### config.mk
export PLATFORM = asap7
export DESIGN_NAME = ttfir_host
export DESIGN_NICKNAME = d
export VERILOG_FILES = /design/src/rtl/ttfir_pkg.sv /design/src/rtl/ttfir_result_fifo.sv /design/src/rtl/ttfir_host.sv
export SDC_FILE = /design/constraint.sdc
export NUM_CORES = 1
export LEC_CHECK = 0
export BUFFER_PORTS_ARGS = -buffer_cell BUFx4_ASAP7_75t_R
export CAP_MARGIN = 40
export CORE_MARGIN = 3
export CORE_UTILIZATION = 29
export CORNER = BC
export DETAILED_ROUTE_END_ITERATION = 16
export PLACE_DENSITY = 0.55
export SLEW_MARGIN = 20
export SYNTH_ARGS = -nofsm -noshare
export SYNTH_HDL_FRONTEND = slang
export SYNTH_HIERARCHICAL = 1
export SYNTH_MINIMUM_KEEP_SIZE = 0
export SYNTH_SLANG_ARGS = --single-unit
### constraint.sdc
# times in ps, capacitances in fF
create_clock -name clk -period 280 [get_ports clk]
set_input_delay 28 -clock clk [delete_from_list [all_inputs] [get_ports clk]]
set_output_delay 28 -clock clk [all_outputs]
set_load 3 [all_outputs]
### src/rtl/ttfir_pkg.sv
// Shared definitions for the tapeout FIR slice host driver: default widths,
// controller states, capture-pipe tag type and slice pin map.
package ttfir_pkg;

  localparam int BW_IN_DEF  = 6;
  localparam int BW_OUT_DEF = 8;

  // Bit positions on the slice io_in bus
  localparam int PIN_CLK   = 0;
  localparam int PIN_RST   = 1;
  localparam int PIN_X_LSB = 2;

  typedef enum logic [2:0] {
    IDLE   = 3'd0,
    RST    = 3'd1,
    LOAD   = 3'd2,
    STREAM = 3'd3,
    DRAIN  = 3'd4
  } state_t;

  // Tag travelling alongside a sample while the slice computes its result
  typedef struct packed {
    logic valid;
    logic last;
  } tag_t;

  // Number of results still in flight inside the two-stage capture pipe
  function automatic logic [1:0] pipe_occ(input tag_t s1, input tag_t s2);
    return {1'b0, s1.valid} + {1'b0, s2.valid};
  endfunction

endpackage

### src/rtl/ttfir_result_fifo.sv
// First-word fall-through result FIFO. The head entry is read straight from
// the entry registers, so data is visible the cycle after it is pushed.
module ttfir_result_fifo #(
  parameter int WIDTH = 9,
  parameter int DEPTH = 4
) (
  input  logic                     clk,
  input  logic                     reset,
  input  logic                     push,
  input  logic [WIDTH-1:0]         push_data,
  input  logic                     pop,
  output logic                     valid,
  output logic [WIDTH-1:0]         head,
  output logic [$clog2(DEPTH):0]   count
);

  localparam int AW = $clog2(DEPTH);

  logic [WIDTH-1:0] mem_reg [DEPTH];
  logic [AW-1:0]    wr_ptr_reg;
  logic [AW-1:0]    rd_ptr_reg;
  logic [AW:0]      count_reg;
  logic             pop_fire;
  logic             full;

  assign full     = (count_reg == (AW+1)'(DEPTH));
  assign valid    = (count_reg != '0);
  assign pop_fire = pop && valid;
  assign head     = mem_reg[rd_ptr_reg];
  assign count    = count_reg;

  // One register per entry; cleared on reset so the head reads zero when empty
  for (genvar gi = 0; gi < DEPTH; gi++) begin : g_entry
    always_ff @(posedge clk) begin
      if (reset) begin
        mem_reg[gi] <= '0;
      end else if (push && (wr_ptr_reg == AW'(gi))) begin
        mem_reg[gi] <= push_data;
      end
    end
  end

  // Pointer and occupancy bookkeeping; push and pop may coincide even when full
  always_ff @(posedge clk) begin
    if (reset) begin
      wr_ptr_reg <= '0;
      rd_ptr_reg <= '0;
      count_reg  <= '0;
    end else begin
      if (push) begin
        wr_ptr_reg <= wr_ptr_reg + AW'(1);
      end
      if (pop_fire) begin
        rd_ptr_reg <= rd_ptr_reg + AW'(1);
      end
      case ({push, pop_fire})
        2'b10:   count_reg <= count_reg + (AW+1)'(1);
        2'b01:   count_reg <= count_reg - (AW+1)'(1);
        default: count_reg <= count_reg;
      endcase
    end
  end

  // The host throttles input so that a push never lands on a full FIFO unless
  // the head is leaving in the same cycle.
  a_no_overflow: assert property (@(posedge clk) disable iff (reset)
    !(push && full && !pop_fire));

endmodule

### src/rtl/ttfir_host.sv
// Host-side driver for the FIR slice: resets it, loads the coefficient,
// streams samples over its pins and returns results in order through a FIFO.
module ttfir_host
  import ttfir_pkg::*;
#(
  parameter int BW_in        = BW_IN_DEF,
  parameter int BW_out       = BW_OUT_DEF,
  parameter int RESET_CYCLES = 2,
  parameter int FIFO_DEPTH   = 4
) (
  input  logic              clk,
  input  logic              reset,
  input  logic              start,
  input  logic [BW_in-1:0]  coef_in,
  input  logic              in_valid,
  output logic              in_ready,
  input  logic [BW_in-1:0]  in_data,
  input  logic              in_last,
  output logic              out_valid,
  input  logic              out_ready,
  output logic [BW_out-1:0] out_data,
  output logic              out_last,
  output logic              busy,
  output logic [7:0]        dut_io_in,
  input  logic [7:0]        dut_io_out
);

  localparam int CW  = $clog2(RESET_CYCLES + 1);
  localparam int FAW = $clog2(FIFO_DEPTH);
  localparam logic [7:0] PIN_RESET_VAL = 8'(1) << PIN_RST;

  state_t            state_reg;
  state_t            state_next;
  logic [CW-1:0]     rst_cnt_reg;
  logic [BW_in-1:0]  coef_reg;
  logic [7:0]        pin_reg;
  logic [7:0]        pin_next;
  logic              rst_pin_next;
  logic [BW_in-1:0]  x_next;
  tag_t              tag1_reg;
  tag_t              tag2_reg;
  logic              accept;
  logic [FAW:0]      fifo_count;
  logic [FAW+1:0]    occ;
  logic [BW_out:0]   fifo_head;
  logic              pipe_empty;

  // Everything already accepted but not yet consumed: queued plus in flight
  assign occ        = (FAW+2)'(fifo_count) + (FAW+2)'(pipe_occ(tag1_reg, tag2_reg));
  assign pipe_empty = !tag1_reg.valid && !tag2_reg.valid;
  assign accept     = in_valid && in_ready;
  assign busy       = (state_reg != IDLE);

  // State register
  always_ff @(posedge clk) begin
    if (reset) begin
      state_reg <= IDLE;
    end else begin
      state_reg <= state_next;
    end
  end

  // Next-state logic
  always_comb begin
    state_next = state_reg;
    case (state_reg)
      IDLE:    if (start) state_next = RST;
      RST:     if (rst_cnt_reg == '0) state_next = LOAD;
      LOAD:    state_next = STREAM;
      STREAM:  if (accept && in_last) state_next = DRAIN;
      DRAIN:   if (pipe_empty && (fifo_count == '0)) state_next = IDLE;
      default: state_next = IDLE;
    endcase
  end

  // Outputs and next values for the registered slice pins
  always_comb begin
    in_ready     = 1'b0;
    rst_pin_next = pin_reg[PIN_RST];
    x_next       = pin_reg[PIN_X_LSB +: BW_in];
    case (state_reg)
      IDLE: begin
        x_next = '0;
        if (start) rst_pin_next = 1'b1;
      end
      RST: begin
        if (rst_cnt_reg == '0) begin
          // Release reset and present the coefficient for the single LOAD cycle
          rst_pin_next = 1'b0;
          x_next       = coef_reg;
        end else begin
          rst_pin_next = 1'b1;
          x_next       = '0;
        end
      end
      LOAD: begin
        rst_pin_next = 1'b0;
        x_next       = '0;
      end
      STREAM: begin
        rst_pin_next = 1'b0;
        in_ready     = (occ < (FAW+2)'(FIFO_DEPTH));
        if (in_valid && in_ready) x_next = in_data;
      end
      DRAIN: begin
        rst_pin_next = 1'b0;
      end
      default: begin
        rst_pin_next = 1'b1;
        x_next       = '0;
      end
    endcase
  end

  // Assemble the slice pin bus; the clock pin is tied at top level
  for (genvar gi = 0; gi < 8; gi++) begin : g_pin
    if (gi == PIN_RST) begin : g_rst
      assign pin_next[gi] = rst_pin_next;
    end else if ((gi >= PIN_X_LSB) && (gi < PIN_X_LSB + BW_in)) begin : g_x
      assign pin_next[gi] = x_next[gi - PIN_X_LSB];
    end else begin : g_zero
      assign pin_next[gi] = 1'b0;
    end
  end

  // Slice pins are driven from flops so the slice sees clean, edge-aligned inputs
  always_ff @(posedge clk) begin
    if (reset) begin
      pin_reg <= PIN_RESET_VAL;
    end else begin
      pin_reg <= pin_next;
    end
  end

  assign dut_io_in = pin_reg;

  // Coefficient latch and slice-reset down-counter
  always_ff @(posedge clk) begin
    if (reset) begin
      coef_reg    <= '0;
      rst_cnt_reg <= '0;
    end else if ((state_reg == IDLE) && start) begin
      coef_reg    <= coef_in;
      rst_cnt_reg <= CW'(RESET_CYCLES - 1);
    end else if ((state_reg == RST) && (rst_cnt_reg != '0)) begin
      rst_cnt_reg <= rst_cnt_reg - CW'(1);
    end
  end

  // Capture pipe: a tag enters on accept and reaches stage 2 exactly when the
  // slice output for that sample is on dut_io_out
  always_ff @(posedge clk) begin
    if (reset) begin
      tag1_reg <= '0;
      tag2_reg <= '0;
    end else begin
      tag1_reg <= accept ? tag_t'{valid: 1'b1, last: in_last} : tag_t'('0);
      tag2_reg <= tag1_reg;
    end
  end

  ttfir_result_fifo #(
    .WIDTH (BW_out + 1),
    .DEPTH (FIFO_DEPTH)
  ) u_fifo (
    .clk       (clk),
    .reset     (reset),
    .push      (tag2_reg.valid),
    .push_data ({tag2_reg.last, dut_io_out[BW_out-1:0]}),
    .pop       (out_ready),
    .valid     (out_valid),
    .head      (fifo_head),
    .count     (fifo_count)
  );

  assign out_data = fifo_head[BW_out-1:0];
  assign out_last = fifo_head[BW_out];

endmodule

==> impl_results.md, run 1 <==
- Via/cell ratio: 6.47
- CTS root buf: BUFx4
- Max reg flops: 36
- CP Cell Sequence: INVx1 -> OA211x2 -> AO21x1 -> BUFx4
- Number of buffers created by CTS: 9
- Chip height: 18.8 um
- Sequential share of power: 50.5%
- Filler cell count: 732
- Mapped Area: 47.4 um^2
- FF-to-FF setup slack: 67 ps
- Largest area contributor in the netlist: DFFHQNx1
- Seq/Total Area, Yosys: 41.2%
- Dpl hpwl: 739 um
- Fin. Hold Viols: 0
- CP Capture Type: output pin
- Clock-pin slew on the worst setup and hold paths: 16 ps
- Yosys reg bits: 67
- Pleak: 36.1 nW
- Worst Setup Path Type: register to output pin
- Post-Place Cells: 475
- Top-count cell post-synth: DFFHQNx1
- Power Density: 14900 nW/um^2
- Hold WS: 2.00 ps
- Dominant synthesized flop cell: DFFHQNx1
- Total wire length: 1000 um
- WL M2: 395 um
- CP startpoint kind: register
- Placed inst area: 52.7 um^2
- Synth unique cells: 35
- First-pass GRT wire length: 1560 um
- Chip width: 18.8 um
- Post-cts repair resize count: 0
- Area contributors post-synth: DFFHQNx1 41%, OA211x2 8.6%, NAND2x1 5.3%, AO21x1 5.0%, OAI21x1 4.9%
- Vias in the first global route: 2982
- Final nets: 428
- Initial core utilization: 30.0%
- Crit path DAT: 227 ps
- Sw Share: 27.8%
- Initial DRT Pass Iterations: 4
- Synth top cells by count: 67 x DFFHQNx1, 47 x INVx1, 35 x OA211x2, 29 x NAND2x1, 27 x AO21x1
- Largest net degree at the start of global routing: 37
- Fin area: 54.8 um^2
- ANT nets after route: 0
- Port Buffers: 44
- CTS tree: built
- Die ar.: 353 um^2
- M3 Wirelength: 448 um
- Area Overhead vs Synth: 15.5%
- Slowest cell delay on critical path: 63 ps
- Ys async rst share: 0%
- Gate power share: 19.4%
- Post-Syn Instances: 360
- Core area: 158 um^2
- Final period util: 91.1%
- Share of the synthesized area in the top cell type: 41.2%
- Wirelength per Cell: 2.02 um
- CP Buf/Inv Count: 2
- Max clock buf depth: 2
- Post-route non-filler standard cell count: 498
- Share of cells above drive strength 1: 36.5%
- Fin Clk Skew: 2.33 ps
- Tot GR Track Use: 3.52%
- TNS Setup: 0 ps
- Syn Nets: 386
- Post-route minimum period: 255 ps
- Synth warn: 33
- DRC: 0
- Max-slew headroom: 70.9%
- Placement Rows: 46
- DRT iter0 DRCs: 83
- Max-Cap Viols: 0
- DR WL M4: 131 um
- Internal power: 0.000588 W
- Worst-Margin Slew: 93.2 ps
- Post-CTS setup buffer count: 0
- Min-Delay Path Class: input port to register
- Clock Sinks: 67
- Final WS setup: 25.0 ps
- RSZ-0062 raised after global routing: false
- CTS Hold Buffers Added: 5
- Synthesized area per cell: 0.132 um^2
- I/O pins: 46
- Clock Latency Late Sink: 46 ps
- Crit-path slowest cell: DFFHQNx1
- Setup violators final: 0
- FMAX: 3.92 GHz
- Worst-path fanout max: 10
- Routability congestion estimate: 0.504
- Fin. max-slew vios: 0
- Pre-CTS WS: 66.4 ps
- Worst IR Drop VDD: 2.95 mV
- Worst path required time: 252 ps
- GRT overflow: 0
- H-tree levels: 3
- DR vias: 3222
- NetSw: 0.000226 W
- Ant. Diodes: 0
- Status: complete, no violations
- Clock share of power: 30.1%
- Top Family by Delay on Critical Path: flip-flops
-- power groups by stage --
stage	registers [W]	logic, W	clock network, W
2_1_floorplan	0.000416	0.000126	0
3_3_place_gp	0.000424	0.000156	0
3_5_place_dp	0.000424	0.000156	0
4_1_cts	0.000411	0.000159	0.000250
5_1_grt	0.000412	0.000167	0.000260
6_report	0.000411	0.000158	0.000245
-- per-layer routing --
layer | track usage [%] | share of wire [%]
M7 | 0 | 0
M6 | 0 | 0
M5 | 1.18 | 3.0
M4 | 2.71 | 13
M3 | 6.31 | 45
M2 | 7.15 | 39
-- worst register-to-register path: stages, from the launching register on --
cell	delay, ps
DFFHQNx1	43
INVx1	35
INVx3	17
OR4x1	52
BUFx6f	31
OAI21x1	10
OA21x2	17
-- cell usage in the layout (no fill, tap or decap), types with 2 or more instances in the layout --
cell type  instances
XNOR2x2            5
NOR2x1            16
AO21x1            27
OA211x2           35
AND2x2             8
AOI211x1           6
INVx3              2
BUFx4             53
AND4x1             6
NAND2x1           29
BUFx3              2
AND5x1             3
INVx1             47
BUFx6f             2
OR3x1              8
NAND3x1            2
BUFx2              9
AOI21x1            2
AND3x1            10
OR4x1              2
OAI21x1           20
BUFx4f             4
DFFHQNx1          67
AO22x1             9
OA21x2            21
-- stage by stage --
step / util, % / power, W
finish: 34.6 / 0.000814
global route: 34.6 / 0.000839
CTS: 34.5 / 0.000820
detailed placement: 33.3 / 0.000580
global placement: 33.3 / 0.000580
floorplan: - / 0.000541
-- path summary, 6_finish.rpt --
check	from	end	cells after the start
setup / recovery	register	out_last	4
hold / removal	dut_io_out[5]	u_fifo/mem_reg[3][5]$_SDFFCE_PN0P_	2
setup reg to reg	tag2_reg[1]$_SDFF_PP0_	u_fifo/mem_reg[2][4]$_SDFFCE_PN0P_	6
hold reg to reg	tag1_reg[0]$_SDFF_PP0_	tag2_reg[0]$_SDFF_PP0_	1
-- layout make-up --
| cell class | instances | area, um^2 | share of cell area, % |
|---|---|---|---|
| timing repair buffer | 56 | 5.54 | 10.1 |
| sequential | 67 | 19.5 | 35.7 |
| inverter | 49 | 2.22 | 4.05 |
| clock inverter | 1 | 0.0729 | 0.133 |
| multi-input combinational | 218 | 23.2 | 42.4 |
| clock buffer | 14 | 1.46 | 2.66 |
| tie | 1 | 0.0437 | 0.0799 |
| tap | 92 | 2.68 | 4.90 |
-- cell families after synthesis --
logic type | synth area share (%)
AO/OA/AOI/OAI | 30.0
XOR/XNOR | 1.69
buffers and inverters | 9.74
flip-flops | 41.2
other | 0.0922
AND/OR/NAND/NOR | 17.2
No activity file was read; power rests on OpenSTA's default activity.
==> inputs of run 2 (changes only) <==
Settings changed: CORE_MARGIN 3 to default, RECOVER_POWER from default to 100.
==> run 2 against run 1 <==
Combinational power is essentially flat. Worst hold slack gained 4.5 ps. Non-clock buffer count grew 3. Clock power grew 3%. Routed wire length shrank 11%. Critical path depth is the same. Sequential share of layout area shrank 0.057 points. Die area shrank 38%. Final cell count grew 1.0%. Worst setup slack gained 14 ps. Clock skew shrank 0.085 ps. Count of clock-buffer cells in the layout is the same.
==> impl_results.md, run 2 (synthesis results as in run 1) <==
- Status: complete, no violations
- GRT overflow: 0
- Core area: 162 um^2
- Post-route minimum period: 241 ps
- TNS Setup: 0 ps
- Top Family by Delay on Critical Path: simple AND/OR/NAND/NOR gates
- Chip width: 14.8 um
- Routability congestion estimate: 0.515
- NetSw: 0.000222 W
- Worst Setup Path Type: register to output pin
- Chip height: 14.8 um
- Pre-CTS WS: 80.5 ps
- Area Overhead vs Synth: 15.7%
- Crit-path slowest cell: DFFHQNx1
- Total wire length: 894 um
- Initial core utilization: 29.3%
- ANT nets after route: 0
- Gate power share: 19.1%
- Port Buffers: 44
- Max reg flops: 36
- Clock Latency Late Sink: 45 ps
- CP Capture Type: output pin
- DRT iter0 DRCs: 93
- Power Density: 15000 nW/um^2
- Ant. Diodes: 0
- Vias in the first global route: 3036
- Fin. max-slew vios: 0
- Pleak: 35.8 nW
- Most frequent cells in the layout: 67 x DFFHQNx1, 52 x BUFx4, 48 x INVx1
- Die ar.: 219 um^2
- Tot GR Track Use: 5.33%
- Initial DRT Pass Iterations: 4
- DR vias: 3196
- Final period util: 86.2%
- Wirelength per Cell: 1.78 um
- Worst-path fanout max: 12
- Final WS setup: 38.7 ps
- Internal power: 0.000599 W
- Sw Share: 27.1%
- Via/cell ratio: 6.35
- CP startpoint kind: register
- Post-CTS setup buffer count: 0
- Worst IR Drop VDD: 3.04 mV
- RSZ-0062 raised after global routing: false
- Share of cells above drive strength 1: 36.4%
- Multi-input logic area: 23.2 um^2
- CTS root buf: BUFx4
- Sequential share of power: 50.1%
- DRC: 0
- Commonest non-fill, non-tap cell in the layout: DFFHQNx1
- Fin. Hold Viols: 0
- Max clock buf depth: 2
- Power Total: 0.000821 W
- Slowest cell delay on critical path: 64 ps
- Clock Sinks: 67
- Final nets: 431
- Placement Rows: 47
- First-pass GRT wire length: 1450 um
- H-tree levels: 3
- Filler cell count: 746
- Setup violators final: 0
- I/O pins: 46
- FMAX: 4.14 GHz
- Dpl hpwl: 629 um
- Fin Clk Skew: 2.25 ps
- CTS tree: built
- Crit path DAT: 213 ps
- Clock-pin slew on the worst setup and hold paths: 16 ps
- Max-slew headroom: 70.1%
- CP Buf/Inv Count: 2
- Min-Delay Path Class: input port to register
- CP Cell Sequence: INVx1 -> AND3x1 -> AND4x1 -> BUFx4
- Number of buffers created by CTS: 9
- Max-Cap Viols: 0
- Sequential standard cell area: 19.5 um^2
- Clock share of power: 30.8%
- Worst-Margin Slew: 95.8 ps
- Largest net degree at the start of global routing: 37
- Worst path required time: 252 ps
==> run 2: power by group through the flow <==
stage,combinational [W],clock [W],sequential (W)
after floorplan,0.000126,0,0.000416
after detailed placement,0.000154,0,0.000424
final,0.000157,0.000253,0.000411
after global routing,0.000165,0.000268,0.000412
after global placement,0.000154,0,0.000424
after CTS,0.000156,0.000259,0.000411
==> run 2: stage by stage <==
step	util [%]	cells	cell area, um^2	hold WS [ps]
2_1_floorplan	-	360	47.4	30.6
3_3_place_gp	32.7	479	52.8	33.2
3_5_place_dp	32.7	479	52.8	33.4
4_1_cts	33.8	497	54.7	0.335
5_1_grt	33.9	503	54.9	2.71
6_report	33.9	503	54.9	6.52
==> run 2: worst paths after layout <==
| check | startpoint | endpoint | slack [ps] | cells after the start |
|---|---|---|---|---|
| hold reg to reg | tag1_reg[0]$_SDFF_PP0_ | tag2_reg[0]$_SDFF_PP0_ | 33 | 1 |
| setup / recovery | state_reg[0]$_SDFFE_PP0P_ | in_ready | 39 | 4 |
| hold / removal | coef_in[3] | coef_reg[3]$_SDFFE_PP0P_ | 7 | 2 |
| setup reg to reg | tag2_reg[1]$_SDFF_PP0_ | u_fifo/mem_reg[2][3]$_SDFFCE_PN0P_ | 70 | 7 |
==> run 2: what timing repair did <==
item / CTS / global route
endpoints found under the hold margin: 3 / 9
hold buffers: 3 / 6
endpoints found under the setup margin: 0 / 0
gates resized for setup: 0 / 0
==> run 2: layout make-up <==
| type | instances | share of cell area, % |
|---|---|---|
| Sequential cell | 67 | 35.6 |
| Clock inverter | 1 | 0.133 |
| Tie cell | 1 | 0.0797 |
| Tap cell | 94 | 5.00 |
| Timing Repair Buffer | 59 | 10.2 |
| Clock buffer | 14 | 2.79 |
| Multi-Input combinational cell | 218 | 42.2 |
| Inverter | 49 | 3.99 |
==> run 2: per-layer routing <==
| layer | track usage (%) | vias to the layer above | wire length, um |
|---|---|---|---|
| M1 | - | 1328 | - |
| M2 | 11.9 | 1687 | 374 |
| M3 | 9.87 | 154 | 416 |
| M4 | 2.62 | 27 | 82 |
| M5 | 1.77 | 0 | 22 |
| M6 | 0 | 0 | 0 |
| M7 | 0 | - | 0 |
==> inputs of run 3 (changes only) <==
Settings changed: CTS_BUF_LIST from default to BUFx16f_ASAP7_75t_R.
==> run 3 against run 2 <==
Final area grew 1.7%. Highest routed layer unchanged. Critical path depth grew 1. Core utilization grew 0.59 points. Clock power grew 81%. Largest cell class unchanged. Routed wire length grew 0.78%. Count of clock-buffer cells in the layout shrank 5. Non-clock buffer count shrank 9. Register-to-register slack is essentially flat. First-iteration DRC count is the same. Global-route usage is essentially flat. Via count shrank 0.38%. Final cell count shrank 1.8%.
==> impl_results.md, run 3 (synthesis results as in run 1) <==
- Final WS setup: 37.6 ps
- Initial DRT Pass Iterations: 4
- Initial core utilization: 29.3%
- TNS Setup: 0 ps
- M3 Wirelength: 418 um
- Worst IR Drop VDD: 4.52 mV
- DRT iter0 DRCs: 93
- Max-slew headroom: 60.0%
- Core area: 162 um^2
- Status: complete, no violations
- Hold path endpoint: u_fifo/mem_reg[3][0]$_SDFFCE_PN0P_
- Dpl hpwl: 629 um
- Chip width: 14.8 um
- Top Layer Used: M5
- DR WL M4: 83 um
- Setup violators final: 0
- Number of buffers created by CTS: 9
- Vias in the first global route: 3030
- R2R depth: 7
- Filler cell count: 756
- R2r endpoint: u_fifo/mem_reg[2][0]$_SDFFCE_PN0P_
- Total wire length: 901 um
- DRC: 0
- Hold depth: 2
- H-tree levels: 3
- Post-cts repair resize count: 0
- CTS root buf: BUFx16f
- Routability congestion estimate: 0.515
- Worst path required time: 252 ps
- Wirelength per Cell: 1.82 um
- Post-CTS setup buffer count: 0
- GRT overflow: 0
- DR vias: 3184
- CTS tree: built
- Via/cell ratio: 6.45
- Worst-Margin Slew: 128 ps
- Max-Cap Viols: 0
- Port Buffers: 44
- Post-Place Cells: 479
- WL M2: 375 um
- Fin. Hold Viols: 0
- CP startpoint kind: register
- Max reg flops: 36
- Most frequent cells in the layout: 67 x DFFHQNx1, 50 x INVx1, 43 x BUFx4
- Max clock buf depth: 2
- Clock Latency Late Sink: 36 ps
- CTS Hold Buffers Added: 0
- Commonest non-fill, non-tap cell in the layout: DFFHQNx1
- Post-route non-filler standard cell count: 494
- Power Total: 0.00103 W
- ANT nets after route: 0
- Post-route minimum period: 242 ps
- FF-to-FF setup slack: 70 ps
- Placement Rows: 47
- Area Overhead vs Synth: 17.7%
- Power Density: 18400 nW/um^2
- First-pass GRT wire length: 1450 um
- Worst Setup Path Type: register to output pin
- Crit path DAT: 214 ps
- Tot GR Track Use: 5.31%
- Pre-CTS WS: 80.5 ps
- Fin Clk Skew: 2.49 ps
- RSZ-0062 raised after global routing: false
- Fin. max-slew vios: 0
- Die ar.: 219 um^2
- Final nets: 422
- Clock Sinks: 67
- Largest net degree at the start of global routing: 37
- CP Capture Type: output pin
- FMAX: 4.13 GHz
- R2r startpoint: tag2_reg[1]$_SDFF_PP0_
- I/O pins: 46
- Chip height: 14.8 um
- Worst-path fanout max: 36
- Min-Delay Path Class: input port to register
- Clock-pin slew on the worst setup and hold paths: 8 ps
- Share of cells above drive strength 1: 34.5%
- Final period util: 86.6%
- Ant. Diodes: 0
- Pleak: 37.3 nW
- Hold path startpoint: dut_io_out[0]
-- run 3: power breakdown --
group          total, W  switching (W)  internal [W]  leakage [nW]
registers      0.000416      0.0000203      0.000396          11.0
logic          0.000154      0.0000770     0.0000772          23.2
clock network  0.000458       0.000161      0.000297          3.11
-- run 3: metal layers --
metal  up-vias  track usage, %
M1        1310               -
M2        1707            11.9
M3         144            9.90
M4          23            2.60
M5           0            1.59
M6           0               0
M7           -               0
-- run 3: stage by stage --
stage                     hold slack [ps]  instance area [um^2]  util (%)
after floorplan                      30.6                  47.4         -
after global placement               33.2                  52.8      32.7
after detailed placement             33.4                  52.8      32.7
after CTS                            11.3                  56.1      34.7
after global routing                 11.8                  55.8      34.5
final                                13.2                  55.8      34.5
-- run 3: critical path, stage by stage, from the launching register on --
cell and delay, ps:
DFFHQNx1 34, BUFx2 50, NAND2x1 9, OA211x2 29, AO21x1 17, BUFx4 20
-- run 3: layout make-up --
cell class,count,area [um^2],area share (%)
well taps,94,2.74,4.91
tie cells,1,0.0437,0.0784
inverters,49,2.19,3.92
clock inverters,6,0.335,0.601
flip-flops and latches,67,19.5,35.0
repair buffers,50,4.91,8.80
multi-input cells,218,23.2,41.5
clock buffers,9,2.89,5.17
-- run 3: worst max-delay path by stage --
stage	start	endpoint	slack, ps	depth (start not counted)
6_report	register	out_data[4]	38	5
5_1_grt	register	out_data[4]	27	5
4_1_cts	state_reg[0]$_SDFFE_PP0P_	in_ready	49	4
3_5_place_dp	u_fifo/count[2]$_SDFFE_PP0P_	dut_io_in[7]$_SDFFE_PP0P_	80	6
3_3_place_gp	u_fifo/count[2]$_SDFFE_PP0P_	dut_io_in[6]$_SDFFE_PP0P_	84	6
2_1_floorplan	u_fifo/count[2]$_SDFFE_PP0P_	dut_io_in[2]$_SDFFE_PP0P_	92	6
